--- config.mk ---
export PLATFORM = ihp-sg13g2
export DESIGN_NAME = id_fwd_scoreboard
export DESIGN_NICKNAME = d
export VERILOG_FILES = /design/src/rtl/id_fwd_scoreboard_pkg.sv /design/src/rtl/id_fwd_scoreboard_match.sv /design/src/rtl/id_fwd_scoreboard.sv
export SDC_FILE = /design/constraint.sdc
export NUM_CORES = 1
export LEC_CHECK = 0
export ABC_CLOCK_PERIOD_IN_PS = 4800
export BUFFER_PORTS_ARGS = -buffer_cell sg13g2_buf_1
export CORE_AREA = 20 20 98 101
export DETAILED_ROUTE_END_ITERATION = 8
export DIE_AREA = 0 0 118 121
export PLACE_DENSITY = 0.91
export SLEW_MARGIN = 15
export SYNTH_ARGS = -nofsm -noshare
export SYNTH_HDL_FRONTEND = slang
export SYNTH_HIERARCHICAL = 1
export SYNTH_SLANG_ARGS = --single-unit
--- constraint.sdc ---
create_clock -name clk -period 4.8 [get_ports clk]
set_clock_uncertainty 0.15 [all_clocks]
set_input_delay 0.72 -clock clk [delete_from_list [all_inputs] [get_ports clk]]
set_output_delay 0.72 -clock clk [all_outputs]
set_load 0.05 [all_outputs]
--- src/rtl/id_fwd_scoreboard_pkg.sv ---
// Shared types and constants for the ID-stage forwarding/hazard scoreboard.
// Entry fields use fixed maximum widths so the struct can live here; narrower configs zero-extend.
package id_fwd_scoreboard_pkg;

    localparam int unsigned STG_RF  = 0;
    localparam int unsigned STG_EXE = 1;
    localparam int unsigned STG_MEM = 2;
    localparam int unsigned STG_WB  = 3;

    localparam int unsigned DIV_LAT_DEF = 32;

    localparam int unsigned REG_AW_MAX = 8;
    localparam int unsigned SEL_W_MAX  = 4;

    typedef struct packed {
        logic                  v;
        logic [REG_AW_MAX-1:0] rn;
        logic [SEL_W_MAX-1:0]  rdy;
    } fwd_entry_t;

    // Out-of-range ready stages are treated as the last tracked stage.
    function automatic logic [SEL_W_MAX-1:0] clamp_rdy(input logic [SEL_W_MAX-1:0] rdy,
                                                       input int unsigned          stages);
        if (rdy > SEL_W_MAX'(stages)) begin
            return SEL_W_MAX'(stages);
        end
        return rdy;
    endfunction

endpackage

--- src/rtl/id_fwd_scoreboard_match.sv ---
// Forward-source search for one register operand: youngest matching in-flight
// producer wins; it forwards if it has reached its ready stage, else flags a hazard.
module id_fwd_match
    import id_fwd_scoreboard_pkg::*;
#(
    parameter int unsigned REG_AW     = 5,
    parameter int unsigned FWD_STAGES = 3,
    parameter int unsigned SEL_W      = 2
) (
    input  fwd_entry_t [FWD_STAGES-1:0] entries,
    input  logic [REG_AW-1:0]           src,
    input  logic                        use_src,
    output logic [SEL_W-1:0]            sel,
    output logic                        hazard
);

    always_comb begin : search
        logic found;
        sel    = SEL_W'(STG_RF);
        hazard = 1'b0;
        found  = 1'b0;
        if (use_src && (src != '0)) begin
            // entries[k] holds stage k+1, so the lowest index is the youngest producer.
            for (int unsigned k = 0; k < FWD_STAGES; k++) begin
                if (!found && entries[k].v && (entries[k].rn == REG_AW_MAX'(src))) begin
                    found = 1'b1;
                    if (SEL_W_MAX'(k + STG_EXE) >= entries[k].rdy) begin
                        sel = SEL_W'(k + STG_EXE);
                    end else begin
                        hazard = 1'b1;
                    end
                end
            end
        end
    end

endmodule

--- src/rtl/id_fwd_scoreboard.sv ---
// ID-stage hazard/forwarding controller: shift pipeline of in-flight register writes
// with per-instruction ready stage, plus a divider busy counter interlocking HI/LO users.
module id_fwd_scoreboard
    import id_fwd_scoreboard_pkg::*;
#(
    parameter int unsigned REG_AW     = 5,
    parameter int unsigned FWD_STAGES = STG_WB,
    parameter int unsigned SEL_W      = 2,
    parameter int unsigned DIV_LAT    = DIV_LAT_DEF
) (
    input  logic              clk,
    input  logic              rst,
    input  logic              id_valid,
    input  logic [REG_AW-1:0] id_rs,
    input  logic [REG_AW-1:0] id_rt,
    input  logic              id_use_rs,
    input  logic              id_use_rt,
    input  logic              id_wreg,
    input  logic [REG_AW-1:0] id_rn,
    input  logic [SEL_W-1:0]  id_ready_stage,
    input  logic              id_is_div,
    input  logic              id_uses_hilo,
    input  logic              flush,
    output logic              stall,
    output logic [SEL_W-1:0]  fwd_rs_sel,
    output logic [SEL_W-1:0]  fwd_rt_sel,
    output logic              div_busy,
    output logic              div_done
);

    localparam int unsigned CNT_W = $clog2(DIV_LAT + 1);

    if ((REG_AW > REG_AW_MAX) || (SEL_W > SEL_W_MAX) || ((1 << SEL_W) <= FWD_STAGES)
        || (FWD_STAGES < 1)) begin : g_bad_cfg
        $error("id_fwd_scoreboard: unsupported parameter combination");
    end

    fwd_entry_t [FWD_STAGES-1:0] ent_q;
    fwd_entry_t                  new_ent;
    logic [CNT_W-1:0]            div_cnt_q;
    logic                        div_done_q;
    logic                        haz_rs;
    logic                        haz_rt;
    logic                        live;
    logic                        div_issue;

    id_fwd_match #(
        .REG_AW     (REG_AW),
        .FWD_STAGES (FWD_STAGES),
        .SEL_W      (SEL_W)
    ) u_match_rs (
        .entries (ent_q),
        .src     (id_rs),
        .use_src (id_use_rs),
        .sel     (fwd_rs_sel),
        .hazard  (haz_rs)
    );

    id_fwd_match #(
        .REG_AW     (REG_AW),
        .FWD_STAGES (FWD_STAGES),
        .SEL_W      (SEL_W)
    ) u_match_rt (
        .entries (ent_q),
        .src     (id_rt),
        .use_src (id_use_rt),
        .sel     (fwd_rt_sel),
        .hazard  (haz_rt)
    );

    // A flushed instruction is dead: it neither stalls nor enters the pipeline.
    assign live      = id_valid & ~flush;
    assign div_busy  = (div_cnt_q != '0);
    assign div_done  = div_done_q;
    assign stall     = live & ((haz_rs | haz_rt) | ((id_is_div | id_uses_hilo) & div_busy));
    assign div_issue = live & id_is_div & ~stall;

    always_comb begin
        new_ent = '0;
        if (live && id_wreg && (id_rn != '0) && !stall) begin
            new_ent.v   = 1'b1;
            new_ent.rn  = REG_AW_MAX'(id_rn);
            new_ent.rdy = clamp_rdy(SEL_W_MAX'(id_ready_stage), FWD_STAGES);
        end
    end

    always_ff @(posedge clk) begin
        if (rst) begin
            ent_q      <= '0;
            div_cnt_q  <= '0;
            div_done_q <= 1'b0;
        end else begin
            ent_q[0] <= new_ent;
            for (int unsigned k = 1; k < FWD_STAGES; k++) begin
                ent_q[k] <= ent_q[k-1];
            end
            if (div_issue) begin
                div_cnt_q <= CNT_W'(DIV_LAT);
            end else if (div_busy) begin
                div_cnt_q <= div_cnt_q - CNT_W'(1);
            end
            div_done_q <= (div_cnt_q == CNT_W'(1));
        end
    end

endmodule

==> results of run 1 <==
==> state kept, by name, summed over array words and instances, names as in the netlist <==
register,count
div_cnt_q,6
div_done,1
ent_q,22
==> worst paths after layout <==
kind | startpoint | end | slack (ns) | cells past startpoint
setup / recovery | id_rs[3] | stall | 1.86 | 10
hold reg to reg | ent_q[0] | ent_q[13] | 0.11 | 1
setup reg to reg | ent_q[5] | ent_q[1] | 3.09 | 8
hold / removal | ent_q[0] | ent_q[13] | 0.11 | 1
==> layout make-up <==
type	instances	area, um2	share of cell area [%]
Sequential cell	29	1420	34.9
Clock buffer	9	131	3.21
Inverter	10	54.4	1.34
Timing Repair Buffer	35	254	6.24
Clock inverter	3	16.3	0.401
Multi-Input combinational cell	155	1740	42.7
Tie cell	63	457	11.2
==> layer usage <==
layer,track usage (%),vias up
Metal5,0,-
Metal4,0,0
Metal3,9.08,15
Metal2,15.5,640
Metal1,-,863
==> through the flow <==
step,hold WS (ns),setup WS (ns),cell area (um2),power [uW]
6_report,0.114,1.86,4070,638
5_1_grt,0.137,1.74,4070,666
4_1_cts,0.116,1.88,4070,641
3_5_place_dp,0.107,1.89,3920,514
3_3_place_gp,0.102,1.92,3920,508
2_1_floorplan,0.0964,1.95,3710,480
==> where the power goes <==
part | total, uW | switching (uW) | internal (uW)
registers | 376 | 18.3 | 357
logic | 138 | 83.7 | 54.3
clock network | 125 | 54.5 | 70.2
total | 638 | 156 | 482
==> critical path, delay by kind of cell <==
kind | cells | cell delay, ns
compound gates | 2 | 0.19
xor+xnor | 1 | 0.12
buf+inv | 2 | 0.34
simple gates | 5 | 0.71
==> metrics.cfg, run 1 <==
[run_status]
status=finished, final reports clean

[routing]
drt-total-wl_mm=5.70
wl_metal2_mm=3.07
ant_nets=0
wl_metal3_mm=2.54
vias=1518
vias_per_cell=4.99
dr_wl_metal4_um=97
drc_errors=0
maxUsedRoutingLayer=Metal4
first_pass_iters=4
wl_per_cell_um=18.8
first_iter_violations=52

[place]
dp.cells=292
place_congestion=0.521
dp_hpwl_mm=4.69
portBuffers=32

[cells_and_area]
final_cells=304
mostFrequentLayoutCells=35 x buf_1, 34 x tielo, 29 x dfrbpq_1, 29 x tiehi, 18 x nor3_1
antenna_cells=0
utilization_pct=69.2
layout-drive-gt1-share_pct=5.26
fillers=303
final_common_cell=buf_1
layout.nets=329
syn2layout_area_growth_pct=24.7

[pwr]
irDropWorstVdd_uv=1200
p_leak_uw=0.126
powerDensity_mw_per_mm2=157

[grt]
antenna_found_initial=0
grt_pass1_wl_mm=9.28
grt_pass1_vias=1556
grt-ovfl-total=0
grt_usage_pct=5.92
grt_max_degree=9

[clocking]
cts.clk_slew.worst_paths_ns=0.04
cts_buffer_depth=2
clk_latency_ns=0.21
cts_tree=done
htreeDepth=3
cts_num_sinks=29
cts-hold-fix-buffers=0
cts_resized=0
postCtsSetupRepairBufs=0
root_buffer=buf_4
cts_buffers=9

[worst_setup_path]
worstPathRequired_ns=3.93
endpoint_kind=output port
cpPeakStageDelay_ns=0.23
cp_max_fo=4
cp.arrival_ns=2.07
path_cells=buf_1, xor2_1, nor4_1, and4_1, a21oi_1, a221oi_1, or2_1, nor3_1, nor3_1, buf_1
worstSetupPathType=primary input to output port
cpMaxStageDelayCell=and4_1
startpoint_type=primary input

[sta]
slew_headroom_pct=90.9
finalSetupTns_ns=0
fmax_ghz=0.340
setup_viol=0
rsz0062_at_grt=false
drv_fanout=0
fin_crit_ns=2.94
drv_slew=0
tightest_slew_ns=0.227
hold_violations=0
final_min_period_over_clock_period_pct=61.2

[floorplan]
rows=20
die_h_um=121
core_mm2=0.00588
die_x_um=118
die_area_mm2=0.0143
taps=0
pin_count=33
start_util_pct=55.5

[min_path]
hp-class=register to register

[logic_synthesis]
yosys_warnings=5
syn_area_mm2=0.00326
netlist_instances=200
synth.avg_cell_area_um2=16.3

[run]
maxCapViolCount=0

Note: power is estimated with default switching activity, not from simulation.
==> run 2, diff against run 1 <==
--- a/config.mk
+++ b/config.mk
@@ -5,12 +5,12 @@
 export SDC_FILE = /design/constraint.sdc
 export NUM_CORES = 1
 export LEC_CHECK = 0
-export ABC_CLOCK_PERIOD_IN_PS = 4800
+export ABC_CLOCK_PERIOD_IN_PS = 3000
 export BUFFER_PORTS_ARGS = -buffer_cell sg13g2_buf_1
-export CORE_AREA = 20 20 98 101
+export CORE_AREA = 20 20 99 102
 export DETAILED_ROUTE_END_ITERATION = 8
-export DIE_AREA = 0 0 118 121
-export PLACE_DENSITY = 0.91
+export DIE_AREA = 0 0 119 122
+export PLACE_DENSITY = 0.9
 export SLEW_MARGIN = 15
 export SYNTH_ARGS = -nofsm -noshare
 export SYNTH_HDL_FRONTEND = slang
==> constraint.sdc (replaced) <==
create_clock -name clk -period 3 [get_ports clk]
set_clock_uncertainty 0.15 [all_clocks]
set_input_delay 0.45 -clock clk [delete_from_list [all_inputs] [get_ports clk]]
set_output_delay 0.45 -clock clk [all_outputs]
set_load 0.05 [all_outputs]
==> metrics.cfg, run 2 (synthesized netlist as in run 1, its figures left out) <==
[routing]
vias=1565  ; was 1518
first_iter_violations=110  ; was 52
ant_nets=0  ; unchanged
wl_per_cell_um=18.7  ; was 18.8 um
first_pass_iters=4  ; unchanged
drc_errors=0  ; unchanged
drt-total-wl_mm=5.69  ; was 5.70 mm
vias_per_cell=5.15  ; was 4.99

[floorplan]
core_mm2=0.00595  ; was 0.00588 mm2
die_x_um=119  ; was 118 um
rows=20  ; unchanged
taps=0  ; unchanged
pin_count=33  ; unchanged
start_util_pct=54.8  ; was 55.5%
die_h_um=122  ; was 121 um
die_area_mm2=0.0145  ; was 0.0143 mm2

[grt]
grt_pass1_wl_mm=9.14  ; was 9.28 mm
grt_usage_pct=5.82  ; was 5.92%
grt_max_degree=9  ; unchanged
grt-ovfl-total=0  ; unchanged
antenna_found_initial=0  ; unchanged
grt_pass1_vias=1549  ; was 1556

[sta]
finalSetupTns_ns=0  ; unchanged
setup_viol=0  ; unchanged
hold_violations=0  ; unchanged
slew_headroom_pct=90.7  ; was 90.9%
drv_slew=0  ; unchanged
final_min_period_over_clock_period_pct=79.5
rsz0062_at_grt=false  ; unchanged
drv_fanout=0  ; unchanged
fmax_ghz=0.419
tightest_slew_ns=0.232  ; was 0.227 ns
fin_crit_ns=2.39

[pwr]
p_leak_uw=0.130  ; was 0.126 uW
irDropWorstVdd_uv=1970  ; was 1200 uV
powerDensity_mw_per_mm2=250  ; was 157 mW/mm2

[worst_setup_path]
cp.arrival_ns=1.79  ; was 2.07 ns
endpoint_kind=output port  ; unchanged
worstSetupPathType=primary input to output port  ; unchanged
startpoint_type=primary input  ; unchanged
r2r_setup_slack_ns=1.29  ; was 3.09 ns
worstPathRequired_ns=2.40  ; was 3.93 ns
cp_max_fo=4  ; unchanged

[clocking]
cts-hold-fix-buffers=0  ; unchanged
cts_resized=0  ; unchanged
root_buffer=buf_4  ; unchanged
cts_num_sinks=29  ; unchanged
cts_buffers=9  ; unchanged
postCtsSetupRepairBufs=0  ; unchanged
cts.clk_slew.worst_paths_ns=0.04  ; about the same
cts_tree=done  ; unchanged
cts_buffer_depth=2  ; unchanged
clk_latency_ns=0.21  ; about the same
htreeDepth=3  ; unchanged

[place]
place_congestion=0.531  ; was 0.521
portBuffers=32  ; unchanged
dp_hpwl_mm=4.80  ; was 4.69 mm
dp.cells=292  ; unchanged

[run_status]
status=finished, final reports clean  ; unchanged

[cells_and_area]
final_cells=304  ; unchanged
seqCellArea_mm2=0.00142  ; unchanged
largest_reg_flops=22  ; unchanged
layout.nets=329  ; unchanged
final_common_cell=buf_1  ; unchanged
mostFrequentLayoutCells=35 x buf_1, 34 x tielo, 29 x dfrbpq_1, 29 x tiehi, 18 x nor3_1  ; unchanged
antenna_cells=0  ; unchanged
syn2layout_area_growth_pct=24.7  ; unchanged
layout-drive-gt1-share_pct=5.26  ; unchanged
top_register=ent_q  ; unchanged
multi_input_area_mm2=0.00174  ; unchanged
fillers=314  ; was 303

[min_path]
hp-class=register to register  ; unchanged

[run]
maxCapViolCount=0  ; unchanged

[run 2: cell counts in the layout (fill, tap and decap cells not counted)]
Identical to the previous run, type by type.
[run 2: report_power, final]
group | internal [uW] | total [uW] | switching [uW]
Clock | 112 | 203 | 90.8
Sequential | 571 | 599 | 27.4
Combinational | 86.9 | 216 | 129
[run 2: final cells by class]
| cell class | count | area share [%] |
|---|---|---|
| clock buffers | 9 | 3.21 |
| clock inverters | 3 | 0.401 |
| inverters | 10 | 1.34 |
| multi-input cells | 155 | 42.7 |
| flip-flops and latches | 29 | 34.9 |
| tie cells | 63 | 11.2 |
| repair buffers | 35 | 6.24 |
[run 2: path summary, 6_finish.rpt]
kind,start,to,cells past startpoint
worst max-delay path,id_rs[3],stall,10
worst min-delay path,ent_q[0],ent_q[13],1
worst max register to register,ent_q[8],ent_q[0],8
worst min register to register,ent_q[0],ent_q[13],1
[run 2: metrics by stage]
step | util, % | hold WS, ns | total power (uW) | cell area, um2 | setup slack, ns
final | 68.4 | 0.119 | 1020 | 4070 | 0.614
after global routing | 68.4 | 0.129 | 1060 | 4070 | 0.522
after CTS | 68.4 | 0.122 | 1020 | 4070 | 0.630
after detailed placement | 65.9 | 0.116 | 818 | 3920 | 0.635
after global placement | 65.9 | 0.114 | 813 | 3920 | 0.658
after floorplan | - | 0.0964 | 768 | 3710 | 0.693
[run 2: routing by layer]
layer / up-vias / wire length [um] / track usage (%)
Metal5: - / 0 / 0
Metal4: 0 / 147 / 0
Metal3: 37 / 2560 / 9.18
Metal2: 666 / 2980 / 14.9
Metal1: 862 / - / -
[run 2: worst max-delay path: stages]
cell and delay (ns):
buf_1 0.10, xor2_1 0.12, nor4_1 0.16, and4_1 0.23, a21oi_1 0.05, a221oi_1 0.14, or2_1 0.16, nor3_1 0.06
nor3_1 0.09, buf_1 0.22
==> run 3, diff against run 2 <==
--- a/config.mk
+++ b/config.mk
@@ -5,7 +5,7 @@
 export SDC_FILE = /design/constraint.sdc
 export NUM_CORES = 1
 export LEC_CHECK = 0
-export ABC_CLOCK_PERIOD_IN_PS = 3000
+export ABC_CLOCK_PERIOD_IN_PS = 2300
 export BUFFER_PORTS_ARGS = -buffer_cell sg13g2_buf_1
 export CORE_AREA = 20 20 99 102
 export DETAILED_ROUTE_END_ITERATION = 8
==> constraint.sdc (replaced) <==
create_clock -name clk -period 2.3 [get_ports clk]
set_clock_uncertainty 0.15 [all_clocks]
set_input_delay 0.345 -clock clk [delete_from_list [all_inputs] [get_ports clk]]
set_output_delay 0.345 -clock clk [all_outputs]
set_load 0.05 [all_outputs]
==> metrics.cfg, run 3 (synthesized netlist as in run 1, its figures left out) <==
[clocking]
htreeDepth=3  ; unchanged
clk_latency_ns=0.21  ; about the same
postCtsSetupRepairBufs=0  ; unchanged
cts_num_sinks=29  ; unchanged
cts_tree=done  ; unchanged
root_buffer=buf_4  ; unchanged
cts_buffer_depth=2  ; unchanged
cts-hold-fix-buffers=0  ; unchanged
cts_buffers=9  ; unchanged
cts.clk_slew.worst_paths_ns=0.04  ; about the same

[routing]
wl_per_cell_um=19.0  ; was 18.7 um
dr_wl_metal4_um=170  ; was 147 um
drc_errors=0  ; unchanged
first_iter_violations=67  ; was 110
vias_per_cell=5.13  ; was 5.15
wl_metal3_mm=2.61  ; was 2.56 mm
ant_nets=0  ; unchanged
drt-total-wl_mm=5.78  ; was 5.69 mm
vias=1559  ; was 1565
first_pass_iters=4  ; unchanged
wl_metal2_mm=3.01  ; was 2.98 mm

[pwr]
switchingPower_uw=326  ; was 247 uW
powerDensity_mw_per_mm2=327  ; was 250 mW/mm2
pwr-share-clk_pct=19.9  ; was 20.0%
pwr-share-seq_pct=58.6  ; was 58.8%
internal-power_uw=1010  ; was 771 uW
pwr-share-comb_pct=21.5  ; was 21.2%
irDropWorstVdd_uv=5060  ; was 1970 uV
p_leak_uw=0.131  ; was 0.130 uW
switching_share_pct=24.5  ; was 24.3%

[floorplan]
rows=20  ; unchanged
pin_count=33  ; unchanged
taps=0  ; unchanged
die_area_mm2=0.0145  ; unchanged
die_x_um=119  ; unchanged
core_mm2=0.00595  ; unchanged
start_util_pct=54.8  ; unchanged
die_h_um=122  ; unchanged

[grt]
grt_pass1_vias=1568  ; was 1549
grt_max_degree=9  ; unchanged
grt_pass1_wl_mm=9.39  ; was 9.14 mm
grt_usage_pct=5.95  ; was 5.82%
grt-ovfl-total=0  ; unchanged
antenna_found_initial=0  ; unchanged

[sta]
drv_slew=0  ; unchanged
hold_violations=0  ; unchanged
tightest_slew_ns=0.225  ; was 0.232 ns
finalSetupTns_ns=0  ; unchanged
setup_viol=0  ; unchanged
fmax_ghz=0.472
rsz0062_at_grt=false  ; unchanged
fin_crit_ns=2.12
setup_ws_ns=0.182  ; was 0.614 ns
hold_ws_ns=0.119  ; about the same
drv_fanout=0  ; unchanged
slew_headroom_pct=91.0  ; was 90.7%
final_min_period_over_clock_period_pct=92.1

[cells_and_area]
mostFrequentLayoutCells=34 x buf_1, 34 x tielo, 29 x dfrbpq_1, 29 x tiehi, 18 x nor3_1  ; was 35 x buf_1, 34 x tielo, 29 x dfrbpq_1, 29 x tiehi, 18 x nor3_1
largest_reg_flops=22  ; unchanged
syn2layout_area_growth_pct=24.7  ; about the same
layout-drive-gt1-share_pct=5.59  ; was 5.26%
fin_area_mm2=0.00407  ; about the same
layout.nets=329  ; unchanged
multi_input_area_mm2=0.00174  ; unchanged
final_cells=304  ; unchanged
seqCellArea_mm2=0.00142  ; unchanged
antenna_cells=0  ; unchanged
fillers=306  ; was 314
top_register=ent_q  ; unchanged

[worst_setup_path]
endpoint_kind=output port  ; unchanged
path_delay_family=simple AND/OR/NAND/NOR gates  ; unchanged
crit_path_start=id_rs[3]  ; unchanged
worstSetupPathType=primary input to output port  ; unchanged
r2r_setup_slack_ns=0.62  ; was 1.29 ns
path_buf_inv=2  ; unchanged
rr_startpoint=ent_q[7]  ; was ent_q[8]
startpoint_type=primary input  ; unchanged
cpPeakStageDelay_ns=0.23  ; about the same
worstPathRequired_ns=1.80  ; was 2.40 ns
cp_max_fo=4  ; unchanged
worstSetupEndpoint=stall  ; unchanged
r2r_cells=8  ; unchanged
crit_cells=10  ; unchanged
timing.rr.end=ent_q[1]  ; was ent_q[0]
cpMaxStageDelayCell=and4_1  ; unchanged
cp_common_cell=nor3_1
path_cells=buf_1, xor2_1, nor4_1, and4_1, a21oi_1, a221oi_1, or2_1, nor3_1, nor3_1, buf_2  ; was buf_1, xor2_1, nor4_1, and4_1, a21oi_1, a221oi_1, or2_1, nor3_1, nor3_1, buf_1
cp.arrival_ns=1.62  ; was 1.79 ns

[run_status]
status=finished, final reports clean  ; unchanged

[place]
dp_slack_ns=0.134  ; was 0.635 ns
dp.cells=292  ; unchanged
dpl_cell_area_mm2=0.00392  ; unchanged
portBuffers=32  ; unchanged
dp_hpwl_mm=4.77  ; was 4.80 mm
place_congestion=0.531  ; unchanged

[min_path]
hp-class=register to register  ; unchanged

[run]
maxCapViolCount=0  ; unchanged

-- run 3: worst min-delay path by stage --
stage	from	to	slack (ns)	cells after the start
4_1_cts	ent_q[0]	ent_q[13]	0.12	1
6_report	ent_q[0]	ent_q[13]	0.12	1
3_5_place_dp	ent_q[0]	ent_q[13]	0.12	1
3_3_place_gp	ent_q[0]	ent_q[13]	0.11	1
5_1_grt	id_ready_stage[1]	ent_q[1]	0.13	3
2_1_floorplan	ent_q[0]	ent_q[13]	0.1	1
-- run 3: timing repair --
action | CTS | global route
endpoints found under the setup margin | 0 | 1
endpoints found under the hold margin | 0 | 0
gates resized for setup | 0 | 1
-- run 3: per-stage QoR --
stage                     total power [uW]  utilization [%]
after floorplan                       1000                -
after global placement                1060             65.9
after detailed placement              1070             65.9
after CTS                             1340             68.4
after global routing                  1390             68.4
final                                 1330             68.4
-- run 3: layout make-up --
class	instances	share of cell area [%]
clock buffer	9	3.21
tie	63	11.2
inverter	10	1.34
sequential	29	34.9
multi-input combinational	155	42.6
timing repair buffer	35	6.28
clock inverter	3	0.401
-- run 3: power groups by stage --
stage	logic, uW	clock network, uW	registers, uW
6_report	287	265	781
3_5_place_dp	281	0	787
2_1_floorplan	218	0	784
5_1_grt	317	294	784
4_1_cts	283	274	779
3_3_place_gp	274	0	787
-- run 3: per-layer routing --
layer | vias up | GRT usage, % | share of wire [%]
Metal5 | - | 0 | 0
Metal4 | 0 | 0 | 2.9
Metal2 | 661 | 15.1 | 52
Metal3 | 38 | 9.50 | 45
Metal1 | 860 | - | -
